===== config.mk =====
export PLATFORM = asap7
export DESIGN_NAME = num_game_engine_flat
export DESIGN_NICKNAME = d
export VERILOG_FILES = /design/src/rtl/num_game_engine_if.sv /design/src/rtl/num_game_engine.sv /design/src/flat_wrapper.sv
export SDC_FILE = /design/constraint.sdc
export NUM_CORES = 1
export LEC_CHECK = 0
export BUFFER_PORTS_ARGS = -buffer_cell BUFx2_ASAP7_75t_R
export CORE_UTILIZATION = 35
export CORNER = BC
export CTS_BUF_LIST = BUFx16f_ASAP7_75t_R
export DETAILED_ROUTE_END_ITERATION = 8
export GPL_ROUTABILITY_DRIVEN = 1
export SYNTH_ARGS = -nofsm -noshare
export SYNTH_HDL_FRONTEND = slang
export SYNTH_SLANG_ARGS = --single-unit

===== constraint.sdc =====
# times in ps, capacitances in fF
create_clock -name clk -period 1955 [get_ports clk]
set_input_delay 97.75 -clock clk [delete_from_list [all_inputs] [get_ports clk]]
set_output_delay 97.75 -clock clk [all_outputs]
set_load 10 [all_outputs]

===== src/rtl/num_game_engine_if.sv =====
// rtl/num_game_engine_if.sv - keypad/load/display bundle for num_game_engine
interface num_game_engine_if #(
  parameter int N = 4,
  parameter int W = 10
);
  logic           start;
  logic           restart;
  logic [3:0]     key;
  logic           key_valid;
  logic [N*W-1:0] load_vals;
  logic [N*W-1:0] nums;
  logic [N-1:0]   valid_mask;
  logic           win;
  logic           lose;
  logic           err;
  logic           busy;

  modport master (
    output start, restart, key, key_valid, load_vals,
    input  nums, valid_mask, win, lose, err, busy
  );

  modport slave (
    input  start, restart, key, key_valid, load_vals,
    output nums, valid_mask, win, lose, err, busy
  );
endinterface


===== src/rtl/num_game_engine.sv =====
// rtl/num_game_engine.sv - arithmetic puzzle engine: merges operand slots by keypad
// operations, with guarded arithmetic, a circular undo stack and registered win/lose.
module num_game_engine #(
  parameter int N          = 4,
  parameter int W          = 10,
  parameter int TARGET     = 24,
  parameter int UNDO_DEPTH = 3,
  parameter int EXACT_DIV  = 1
) (
  input logic              clk,
  input logic              rst_n,
  num_game_engine_if.slave bus
);
  localparam int IW = $clog2(N);
  localparam int PW = (UNDO_DEPTH > 1) ? $clog2(UNDO_DEPTH) : 1;
  localparam int CW = $clog2(UNDO_DEPTH + 1);
  localparam logic [W-1:0] TGT = W'(TARGET);

  typedef enum logic [2:0] {S_IDLE, S_SEL_A, S_SEL_OP, S_SEL_B, S_EXEC, S_DONE} state_t;
  typedef logic [N-1:0][W-1:0] vals_t;

  state_t          state_q, state_d;
  vals_t           nums_q, nums_d, orig_q, orig_d;
  logic [N-1:0]    mask_q, mask_d;
  logic [IW-1:0]   a_q, a_d, b_q, b_d;
  logic [1:0]      op_q, op_d;
  logic            win_q, win_d, lose_q, lose_d, err_q, err_d;
  logic            start_prev_q, restart_prev_q;
  logic            push, pop, clr;

  vals_t           stk_nums_q [UNDO_DEPTH];
  logic [N-1:0]    stk_mask_q [UNDO_DEPTH];
  logic [PW-1:0]   ptr_q, pop_idx;
  logic [CW-1:0]   cnt_q;

  logic start_edge, restart_edge;
  assign start_edge   = bus.start & ~start_prev_q;
  assign restart_edge = bus.restart & ~restart_prev_q;

  logic          key_sel, key_op, key_undo;
  logic [IW-1:0] key_slot;
  always_comb begin
    key_sel  = 1'b0;
    key_slot = '0;
    for (int i = 0; i < N; i++) begin
      if (bus.key == 4'(i + 1)) begin
        key_sel  = 1'b1;
        key_slot = IW'(i);
      end
    end
  end
  assign key_op   = (bus.key >= 4'd10) && (bus.key <= 4'd13);
  assign key_undo = (bus.key == 4'd14);

  logic [W-1:0]   va, vb, den, quo, rem, res;
  logic [W:0]     sum;
  logic [2*W-1:0] prod;
  logic           ok, final_win;
  logic [IW-1:0]  lo, hi;
  logic [N-1:0]   merged_mask;

  always_comb begin
    va   = nums_q[a_q];
    vb   = nums_q[b_q];
    // divisor forced nonzero so the divider never sees zero; the guard rejects it anyway
    den  = (vb == '0) ? W'(1) : vb;
    sum  = {1'b0, va} + {1'b0, vb};
    prod = {{W{1'b0}}, va} * {{W{1'b0}}, vb};
    quo  = va / den;
    rem  = va % den;
    case (op_q)
      2'd0:    begin res = sum[W-1:0];  ok = !sum[W];                 end
      2'd1:    begin res = va - vb;     ok = (va >= vb);              end
      2'd2:    begin res = prod[W-1:0]; ok = (prod[2*W-1:W] == '0);   end
      default: begin res = quo;         ok = (vb != '0) && ((EXACT_DIV == 0) || (rem == '0)); end
    endcase
    lo = (a_q < b_q) ? a_q : b_q;
    hi = (a_q < b_q) ? b_q : a_q;
    merged_mask     = mask_q;
    merged_mask[hi] = 1'b0;
    final_win = (lo == '0) ? (res == TGT) : (nums_q[0] == TGT);
  end

  assign pop_idx = (ptr_q == '0) ? PW'(UNDO_DEPTH - 1) : ptr_q - PW'(1);

  always_comb begin
    state_d = state_q;
    nums_d  = nums_q;
    orig_d  = orig_q;
    mask_d  = mask_q;
    a_d     = a_q;
    b_d     = b_q;
    op_d    = op_q;
    win_d   = win_q;
    lose_d  = lose_q;
    err_d   = 1'b0;
    push    = 1'b0;
    pop     = 1'b0;
    clr     = 1'b0;
    if (start_edge) begin
      nums_d  = bus.load_vals;
      orig_d  = bus.load_vals;
      mask_d  = '1;
      clr     = 1'b1;
      win_d   = 1'b0;
      lose_d  = 1'b0;
      state_d = S_SEL_A;
    end else if (restart_edge && state_q != S_IDLE) begin
      nums_d  = orig_q;
      mask_d  = '1;
      clr     = 1'b1;
      win_d   = 1'b0;
      lose_d  = 1'b0;
      state_d = S_SEL_A;
    end else if (state_q == S_EXEC) begin
      state_d = S_SEL_A;
      if (ok) begin
        push       = 1'b1;
        nums_d[lo] = res;
        mask_d     = merged_mask;
        if ($countones(merged_mask) == 1) begin
          state_d = S_DONE;
          win_d   = final_win;
          lose_d  = !final_win;
        end
      end else begin
        err_d = 1'b1;
      end
    end else if (bus.key_valid && state_q != S_IDLE) begin
      if (key_undo) begin
        if (cnt_q != '0) begin
          pop     = 1'b1;
          nums_d  = stk_nums_q[pop_idx];
          mask_d  = stk_mask_q[pop_idx];
          win_d   = 1'b0;
          lose_d  = 1'b0;
          state_d = S_SEL_A;
        end else begin
          err_d = 1'b1;
        end
      end else if (state_q != S_DONE) begin
        if (key_sel) begin
          if (!mask_q[key_slot] || (state_q == S_SEL_B && key_slot == a_q)) begin
            err_d = 1'b1;
          end else if (state_q == S_SEL_B) begin
            b_d     = key_slot;
            state_d = S_EXEC;
          end else begin
            a_d     = key_slot;
            state_d = S_SEL_OP;
          end
        end else if (key_op && state_q != S_SEL_A) begin
          // keys 10..13 map to add/sub/mul/div through their two low bits
          op_d    = bus.key[1:0] ^ 2'b10;
          state_d = S_SEL_B;
        end
      end
    end
  end

  always_ff @(posedge clk or negedge rst_n) begin
    if (!rst_n) begin
      state_q        <= S_IDLE;
      nums_q         <= '0;
      orig_q         <= '0;
      mask_q         <= '0;
      a_q            <= '0;
      b_q            <= '0;
      op_q           <= '0;
      win_q          <= 1'b0;
      lose_q         <= 1'b0;
      err_q          <= 1'b0;
      start_prev_q   <= 1'b0;
      restart_prev_q <= 1'b0;
      ptr_q          <= '0;
      cnt_q          <= '0;
    end else begin
      state_q        <= state_d;
      nums_q         <= nums_d;
      orig_q         <= orig_d;
      mask_q         <= mask_d;
      a_q            <= a_d;
      b_q            <= b_d;
      op_q           <= op_d;
      win_q          <= win_d;
      lose_q         <= lose_d;
      err_q          <= err_d;
      start_prev_q   <= bus.start;
      restart_prev_q <= bus.restart;
      if (clr) begin
        ptr_q <= '0;
        cnt_q <= '0;
      end else if (push) begin
        ptr_q <= (ptr_q == PW'(UNDO_DEPTH - 1)) ? '0 : ptr_q + PW'(1);
        if (cnt_q != CW'(UNDO_DEPTH)) cnt_q <= cnt_q + CW'(1);
      end else if (pop) begin
        ptr_q <= pop_idx;
        cnt_q <= cnt_q - CW'(1);
      end
    end
  end

  // when full, the write pointer sits on the oldest entry, so a push overwrites it
  always_ff @(posedge clk) begin
    if (push) begin
      stk_nums_q[ptr_q] <= nums_q;
      stk_mask_q[ptr_q] <= mask_q;
    end
  end

  assign bus.nums       = nums_q;
  assign bus.valid_mask = mask_q;
  assign bus.win        = win_q;
  assign bus.lose       = lose_q;
  assign bus.err        = err_q;
  assign bus.busy       = (state_q == S_EXEC);
endmodule


===== src/flat_wrapper.sv =====
// flat-port wrapper written by rule: the top's interface ports become plain ports
module num_game_engine_flat 
#(
  parameter int N          = 4,
  parameter int W          = 10,
  parameter int TARGET     = 24,
  parameter int UNDO_DEPTH = 3,
  parameter int EXACT_DIV  = 1
)
  (clk, rst_n, bus_start, bus_restart, bus_key, bus_key_valid, bus_load_vals, bus_nums, bus_valid_mask, bus_win, bus_lose, bus_err, bus_busy);
  num_game_engine_if #(.N(N), .W(W)) bus_i ();
  input logic clk;
  input logic rst_n;
  input wire logic [$bits(bus_i.start)-1:0] bus_start;
  input wire logic [$bits(bus_i.restart)-1:0] bus_restart;
  input wire logic [$bits(bus_i.key)-1:0] bus_key;
  input wire logic [$bits(bus_i.key_valid)-1:0] bus_key_valid;
  input wire logic [$bits(bus_i.load_vals)-1:0] bus_load_vals;
  output wire logic [$bits(bus_i.nums)-1:0] bus_nums;
  output wire logic [$bits(bus_i.valid_mask)-1:0] bus_valid_mask;
  output wire logic [$bits(bus_i.win)-1:0] bus_win;
  output wire logic [$bits(bus_i.lose)-1:0] bus_lose;
  output wire logic [$bits(bus_i.err)-1:0] bus_err;
  output wire logic [$bits(bus_i.busy)-1:0] bus_busy;
  assign bus_i.start = bus_start;
  assign bus_i.restart = bus_restart;
  assign bus_i.key = bus_key;
  assign bus_i.key_valid = bus_key_valid;
  assign bus_i.load_vals = bus_load_vals;
  assign bus_nums = bus_i.nums;
  assign bus_valid_mask = bus_i.valid_mask;
  assign bus_win = bus_i.win;
  assign bus_lose = bus_i.lose;
  assign bus_err = bus_i.err;
  assign bus_busy = bus_i.busy;
  num_game_engine #(.N(N), .W(W), .TARGET(TARGET), .UNDO_DEPTH(UNDO_DEPTH), .EXACT_DIV(EXACT_DIV)) u_core (.clk(clk), .rst_n(rst_n), .bus(bus_i));
endmodule

# ---- Word level (Yosys, flattened, before mapping)
# Memories as Yosys holds them, arrays and structs flattened.
# Cells that the tools add are included.
dict set report op_classes {
  n_reduce_logical 34
  mul 1
  bitwise_logic 14
  div 2
  n_lt_le_gt_ge 11
  addsub 9
  n_eq_ne 22
  mux 97
}
# operator n
set ops {}
lappend ops {{40-bit two-way mux} 7}
lappend ops {{1-bit two-way mux} 45}
lappend ops {{10-bit binary-select mux with 2-bit select} 2}
lappend ops {{40-bit bitwise mux} 1}
lappend ops {{10-bit two-way mux} 4}
lappend ops {{3-bit two-way mux} 13}
lappend ops {{32-bit adder} 1}
lappend ops {{32-bit by 2-bit == test with 1-bit output, second input constant} 1}
lappend ops {{10-bit zero test} 3}
lappend ops {{10-bit one-hot mux with 3 select lines} 1}
lappend ops {{4-bit two-way mux} 7}
lappend ops {{2-bit two-way mux} 13}
lappend ops {{10-bit demux with 2-bit select} 1}
lappend ops {{10-bit by 5-bit == test with 1-bit output, second input constant} 2}
lappend ops {{10-bit by 10-bit multiplier with 20-bit output} 1}
lappend ops {{9-bit AND reduction} 2}
lappend ops {{2-bit by 3-bit less-than comparator with 1-bit output, second input constant} 5}
lappend ops {{4-bit nonzero test} 3}
lappend ops {{10-bit by 10-bit adder with 11-bit output} 1}
lappend ops {{10-bit by 10-bit divider with 10-bit output} 1}
lappend ops {{10-bit greater-or-equal comparator} 1}
lappend ops {{10-bit by 10-bit modulo with 10-bit output} 1}
lappend ops {{1-bit NOT} 10}
lappend ops {{5-bit AND reduction} 2}
lappend ops {{other kinds (41)} 62}
dict set report word_totals {
  ff_bits 102
  word_cells 212
  out_inout_bits 48
  mem_count 2
  ramBits 132
  input_bits 49
}
# memory words word_bits read_ports rd_clocked_by_memory_dff write_ports line_no
set memory_table {}
lappend memory_table {u_core.stk_nums_q 3 40 1 0 1 num_game_engine.sv:31} ;# vals_t stk_nums_q [UNDO_DEPTH];
lappend memory_table {u_core.stk_mask_q 3 4 1 0 1 num_game_engine.sv:32} ;# logic [N-1:0] stk_mask_q [UNDO_DEPTH];

# ---- Logic depth before layout (Yosys ltp)
dict set report logic_depth {
  depth_word 16
  ltp_mapped 67
  mapped_depth_nobuf 59
}

# ---- Least setup slack after synthesis
# No wires, ideal clock.
dict set report synth_timing {
  path_type {register to register}
  start {register u_core.nums_q, in the netlist u_core.bus.nums[1]}
  end {memory u_core.stk_nums_q[0][8] (netlist bit)}
  required_time_ps 1940.0
  synth_period_minus_slack_ps 1478.7
  n_path_buf 9
  arrival_time_ps 1463.6
  setup_slack_ps 476.3
  setup_time_ps 15.0
  path_stages_with_launch 65
  cell_sequence {DFFASRHQNx1 -> INVx1 -> AO21x1 -> AOI21x1 -> INVx2 -> BUFx2 -> BUFx2 -> BUFx2 -> FAx1 -> INVx1 -> AND5x1 -> AO21x1 -> AO211x2 -> NOR3x1 -> NOR2x1 -> FAx1 -> AND2x2 -> NOR3x1 -> [... 29 more ...] -> BUFx6f -> AOI211x1 -> INVx1 -> FAx1 -> NOR2x1 -> AO31x2 -> MAJx2 -> AO21x1 -> BUFx2 -> OA211x2 -> AO21x1 -> XNOR2x2 -> AND4x1 -> AO211x2 -> AND4x1 -> BUFx6f -> BUFx3 -> OA21x2}
}
dict set report synth_via {
  elab_chain_len 14
  elab_cells_between_ends 22
  cone_classes {add/sub: 1; mul: 1; div: 1; order compare: 1; mux: 12; reduce/logical: 6}
}
# element line_no
set synth_lines {}
lappend synth_lines {{from (decl)} num_game_engine.sv:23} ;# vals_t nums_q, nums_d, orig_q, orig_d;
lappend synth_lines {{from (signal assigned)} num_game_engine.sv:179} ;# nums_q <= nums_d;
lappend synth_lines {{10-bit binary-select mux with 2-bit select} num_game_engine.sv:64} ;# vb = nums_q[b_q];
lappend synth_lines {{10-bit two-way mux (not written as such)} num_game_engine.sv:64}
lappend synth_lines {{10-bit zero test} num_game_engine.sv:66} ;# den = (vb == '0) ? W'(1) : vb;
lappend synth_lines {{10-bit two-way mux} num_game_engine.sv:66}
lappend synth_lines {{10-bit by 10-bit modulo with 10-bit output} num_game_engine.sv:70} ;# rem = va % den;
lappend synth_lines {{10-bit zero test} num_game_engine.sv:75} ;# default: begin res = quo; ok = (vb != '0) && ((EXACT_DIV == 0) || (rem == '0)); end
lappend synth_lines {{1-bit logical AND} num_game_engine.sv:75}
lappend synth_lines {{1-bit one-hot mux with 3 select lines *} num_game_engine.sv:71} ;# case (op_q)
lappend synth_lines {{1-bit two-way mux *} num_game_engine.sv:117} ;# if (ok) begin
lappend synth_lines {{1-bit two-way mux *} num_game_engine.sv:115} ;# end else if (state_q == S_EXEC) begin
lappend synth_lines {{1-bit two-way mux *} num_game_engine.sv:108} ;# end else if (restart_edge && state_q != S_IDLE) begin
lappend synth_lines {{1-bit two-way mux *} num_game_engine.sv:100} ;# if (start_edge) begin
lappend synth_lines {{1-bit two-way mux *} num_game_engine.sv:205} ;# if (push) begin
lappend synth_lines {{1-bit two-way mux (not written as such) *} num_game_engine.sv:206} ;# stk_nums_q[ptr_q] <= nums_q;
lappend synth_lines {{to (decl)} num_game_engine.sv:31}
# Mark *: on every way between the ends. The rest lies on a longest branch, timed or not. The select of a mux whose other input is x is not followed.

# ---- Final worst setup path
dict set report layout_timing {
  start {register u_core.a_q[0]}
  end {memory u_core.stk_nums_q[0][19] (netlist bit)}
}
dict set report layout_via {
  elab_chain_len 12
  elab_cells_between_ends 17
  cone_classes {add/sub: 1; mul: 1; div: 1; order compare: 1; mux: 9; reduce/logical: 4}
}
# element line_no
set layout_lines {}
lappend layout_lines {{from (decl)} num_game_engine.sv:25} ;# logic [IW-1:0] a_q, a_d, b_q, b_d;
lappend layout_lines {{from (signal assigned)} num_game_engine.sv:167} ;# a_q <= '0;
lappend layout_lines {{from (signal assigned)} num_game_engine.sv:182} ;# a_q <= a_d;
lappend layout_lines {{10-bit binary-select mux with 2-bit select *} num_game_engine.sv:63} ;# va = nums_q[a_q];
lappend layout_lines {{10-bit two-way mux (not written as such) *} num_game_engine.sv:63}
lappend layout_lines {{10-bit by 10-bit modulo with 10-bit output} num_game_engine.sv:70}
lappend layout_lines {{10-bit zero test} num_game_engine.sv:75}
lappend layout_lines {{1-bit logical AND} num_game_engine.sv:75}
lappend layout_lines {{1-bit one-hot mux with 3 select lines *} num_game_engine.sv:71}
lappend layout_lines {{1-bit two-way mux *} num_game_engine.sv:117}
lappend layout_lines {{1-bit two-way mux *} num_game_engine.sv:115}
lappend layout_lines {{1-bit two-way mux *} num_game_engine.sv:108}
lappend layout_lines {{1-bit two-way mux *} num_game_engine.sv:100}
lappend layout_lines {{1-bit two-way mux *} num_game_engine.sv:205}
lappend layout_lines {{1-bit two-way mux (not written as such) *} num_game_engine.sv:206}
# Marked as above.

==> impl_table.tex <==
\begin{tabular}{lr}
\hline
Metric & Value \\
\hline
\multicolumn{2}{l}{\textbf{Run status}} \\
Status & finished, final reports clean \\
\multicolumn{2}{l}{\textbf{Drt}} \\
Post-DR wirelength/cell & 3.04 µm \\
Detail Route M4 WL & slightly above 900 µm \\
First-iteration detailed-routing DRC count & 727 \\
Routed length on M2 & around 3300 µm \\
Total detailed-routing wirelength & between 8000 and 9000 µm \\
Via total after detailed routing & $\sim$25000 \\
Residual DRC & 0 \\
Routed wire length on M3 & 4470 µm \\
Vias per inst & about 8.4 \\
First-pass DRT Iterations & 4 \\
Detail Route Antenna Nets & 0 \\
\multicolumn{2}{l}{\textbf{Worst setup path}} \\
Data arrival, critical path & 1888 ps \\
CP Data Required Time & 2003 ps \\
Kind of start point of the critical path & flop \\
Kind of critical path & flop to flop \\
Worst r2r path cells & 59 \\
CP Launch Point & u\_core.a\_q[0] \\
Critical-path cell with the highest stage delay & DFFASRHQNx1\_ASAP7\_75t\_R \\
Worst reg2reg path endpoint & u\_core.stk\_nums\_q[0][19] \\
R2R setup slack & 115 ps \\
Longest individual stage delay on the worst path & around 90 ps \\
Category of the worst setup path capture point & flop \\
Capture point of the worst path & u\_core.stk\_nums\_q[0][19] \\
Worst reg2reg path startpoint & u\_core.a\_q[0] \\
Max Fanout on Critical Path & 62 \\
\multicolumn{2}{l}{\textbf{Global route}} \\
Number of global-route vias before repair & 21600 \\
Wire length of the first global-routing pass & around 13000 µm \\
Grt ovf & 0 \\
Maximum number of pins on one net before global-route repair & around 110 \\
Total global-route track usage & roughly a tenth \\
\multicolumn{2}{l}{\textbf{Logic synthesis}} \\
Average instance area after synthesis & between 0.1 and 0.15 µm² \\
Number of standard cells after synthesis & between 2000 and 3000 \\
Post-synthesis register bit count & between 200 and 250 \\
Distinct cell type count of the synthesized netlist & 59 \\
Sequential area share after synthesis & $\sim$24\% \\
Syn Std Cell Area & around 320 µm² \\
Count of warnings emitted by yosys & 1 \\
\multicolumn{2}{l}{\textbf{STA}} \\
RSZ-0062 raised after global routing & false \\
Number of failing setup endpoints in the final timing report & 0 \\
Setup tns final & 0 ps \\
Final Critical Period & 1840 ps \\
Transition at the pin with the smallest max-transition slack & roughly 280 ps \\
Clock skew after layout & $\sim$7.3 ps \\
Hold Fails Final Rpt & 0 \\
Number of max-slew violations in the final report & 0 \\
Rel. slew slack & between 10\% and 20\% \\
Maximum achievable frequency & around 0.54 GHz \\
Final cycle utilization of the critical path & 94.1\% \\
Worst hold slack after final layout & around 35 ps \\
\multicolumn{2}{l}{\textbf{Placed design}} \\
Port Buffers & 96 \\
DPL Wire Length & 6420 µm \\
Gpl congestion & 0.611 \\
\multicolumn{2}{l}{\textbf{Die}} \\
Area of the core & around 900 µm² \\
Horiz. Die Dim & approximately 32 µm \\
Area of the die & 0.00104 mm² \\
Vertical die dimension & between 30 and 40 µm \\
Standard-cell rows & about 110 \\
Total I/O pin count & between 90 and 100 \\
Initial standard-cell utilization of the core & $\sim$35\% \\
\multicolumn{2}{l}{\textbf{Clock tree}} \\
Total CTS buffers & 14 \\
TritonCTS clock tree & built \\
Post-CTS setup buffers & 0 \\
Post-CTS Resized & 0 \\
Sinks on the clock net & between 200 and 250 \\
Hold buffer count at CTS & 0 \\
Maximum buffer depth of the clock tree & 3 \\
H-tree lvl count & 1 \\
Clock tree root driver cell & BUFx16f\_ASAP7\_75t\_R \\
Post-CTS clock slew at the launch and capture registers of the worst setup and hold paths & 20 ps \\
Source-to-sink clock delay at the later pin of the worst-skew pair & 57 ps \\
\multicolumn{2}{l}{\textbf{Worst hold path}} \\
Count of cells along the worst hold path & 1 \\
Worst Hold Class & flop to flop \\
\multicolumn{2}{l}{\textbf{Finish}} \\
Share of post-route cells with drive strength above 1 & roughly a third \\
Synthesis-to-finish area growth & 3.13\% \\
Number of diodes added for antenna fixing & 0 \\
Fillers & approximately 4300 \\
Most frequent cells in the layout & INVx1\_ASAP7\_75t\_R (240), AND2x2\_ASAP7\_75t\_R (228), NAND2x1\_ASAP7\_75t\_R (219), AO21x1\_ASAP7\_75t\_R (217), OA21x2\_ASAP7\_75t\_R (155) \\
Final design utilization & a little over a third \\
Leading cell type in the layout, fill and taps excluded & INVx1\_ASAP7\_75t\_R \\
Total Nets Final & roughly 2700 \\
\multicolumn{2}{l}{\textbf{Run}} \\
Maximum capacitance violations & 0 \\
\hline
\end{tabular}
==> registers in the layout, summed over array words and instances, names as in the netlist, 2 cells and up <==
name,flops
u_core.stk_mask_q,12
u_core.cnt_q,2
u_core.b_q,2
u_core.bus.valid_mask,4
u_core.bus.nums,40
u_core.stk_nums_q,120
u_core.state_q,3
u_core.op_q,2
u_core.orig_q,40
u_core.a_q,2
u_core.ptr_q,2
==> critical path: cells and delay by family (launching register included) <==
| family | cells | cell delay (ps) |
|---|---|---|
| flip-flops | 1 | 90 |
| XOR/XNOR | 3 | 76 |
| AND/OR/NAND/NOR | 15 | 414 |
| buffers and inverters | 7 | 189 |
| AO/OA/AOI/OAI | 24 | 716 |
| adder cells (fa/ha/maj) | 10 | 266 |
==> per-layer routing <==
metal	GRT usage [%]	vias to the layer above	part of all wire, %
M7	0	-	0
M6	0	0	0
M5	1.23	0	1.7
M4	2.14	131	10
M3	20.9	1668	51
M2	23.5	14000	37
M1	-	8702	-
==> cells by family after synthesis <==
| family | Yosys count | share of synthesized area, % |
|---|---|---|
| buf+inv | 446 | 8.64 |
| xor+xnor | 111 | 5.55 |
| compound gates | 837 | 30.9 |
| other cells | 1 | 0.0136 |
| flops | 234 | 24.0 |
| fa+ha+maj | 126 | 6.87 |
| simple gates | 838 | 24.0 |
==> worst min-delay path by stage <==
stage / start / end / slack [ps]
2_1_floorplan: u_core.stk_mask_q[1][0] / u_core.stk_mask_q[1][0] / 34
3_3_place_gp: u_core.stk_mask_q[1][1] / u_core.stk_mask_q[1][1] / 35
3_5_place_dp: u_core.stk_mask_q[1][1] / u_core.stk_mask_q[1][1] / 35
4_1_cts: u_core.stk_mask_q[1][1] / u_core.stk_mask_q[1][1] / 35
5_1_grt: u_core.stk_mask_q[1][1] / u_core.stk_mask_q[1][1] / 36
6_report: u_core.stk_mask_q[1][1] / u_core.stk_mask_q[1][1] / 35
==> cell usage after synthesis (all sizes together) <==
master / count / share of area [%]
INV: 243 / 3.3
AND2: 234 / 6.5
NAND2: 221 / 6.1
AO21: 218 / 5.9
BUF: 203 / 5.3
OA21: 155 / 4.9
DFFHQN: 132 / 12
NOR2: 129 / 3.6
AOI21: 115 / 4.2
OA211: 107 / 3.9
DFFASRHQN: 102 / 12
XNOR2: 98 / 4.9
OR3: 78 / 2.1
FA: 76 / 4.8
OAI21: 52 / 1.9
AO221: 50 / 2.3
MAJ: 50 / 2.0
AND3: 48 / 1.4
OR2: 39 / 1.1
AO211: 36 / 2.6
AOI211: 31 / 1.7
OR4: 30 / 0.95
AND4: 28 / 0.89
OA22: 17 / 0.77
XOR2: 13 / 0.65
AND5: 12 / 0.54
AO22: 12 / 0.50
AO32: 12 / 0.44
NOR3: 10 / 0.50
AOI22: 9 / 0.41
NAND3: 7 / 0.35
AO31: 5 / 0.36
AOI221: 5 / 0.32
OAI22: 5 / 0.23
OA221: 2 / 0.15
OA222: 2 / 0.11
OA31: 2 / 0.14
OR5: 2 / 0.073
AO222: 1 / 0.054
AO33: 1 / 0.045
TIEHI: 1 / 0.014
==> metrics by stage <==
stage | worst slack (ps) | std cells | instance area [µm²]
finish | 115 | 2907 | 331
detailed placement | 155 | 2882 | 325
CTS | 152 | 2906 | 331
global placement | 182 | 2882 | 325
global route | 69.6 | 2907 | 331
floorplan | 476 | 2694 | 326
==> layout make-up <==
class	count	area [µm²]	share of cell area, %
clock buffer	16	5.13	1.55
clock inverter	8	0.467	0.141
inverter	243	10.7	3.24
multi-input combinational	1912	216	65.3
sequential	234	77.2	23.3
tap	278	8.11	2.45
tie	102	4.46	1.35
timing repair buffer	114	8.92	2.69
Power is left out: the tool's default activity adds up to more than one toggle a clock period on the data nets, which glitch-free logic cannot reach.
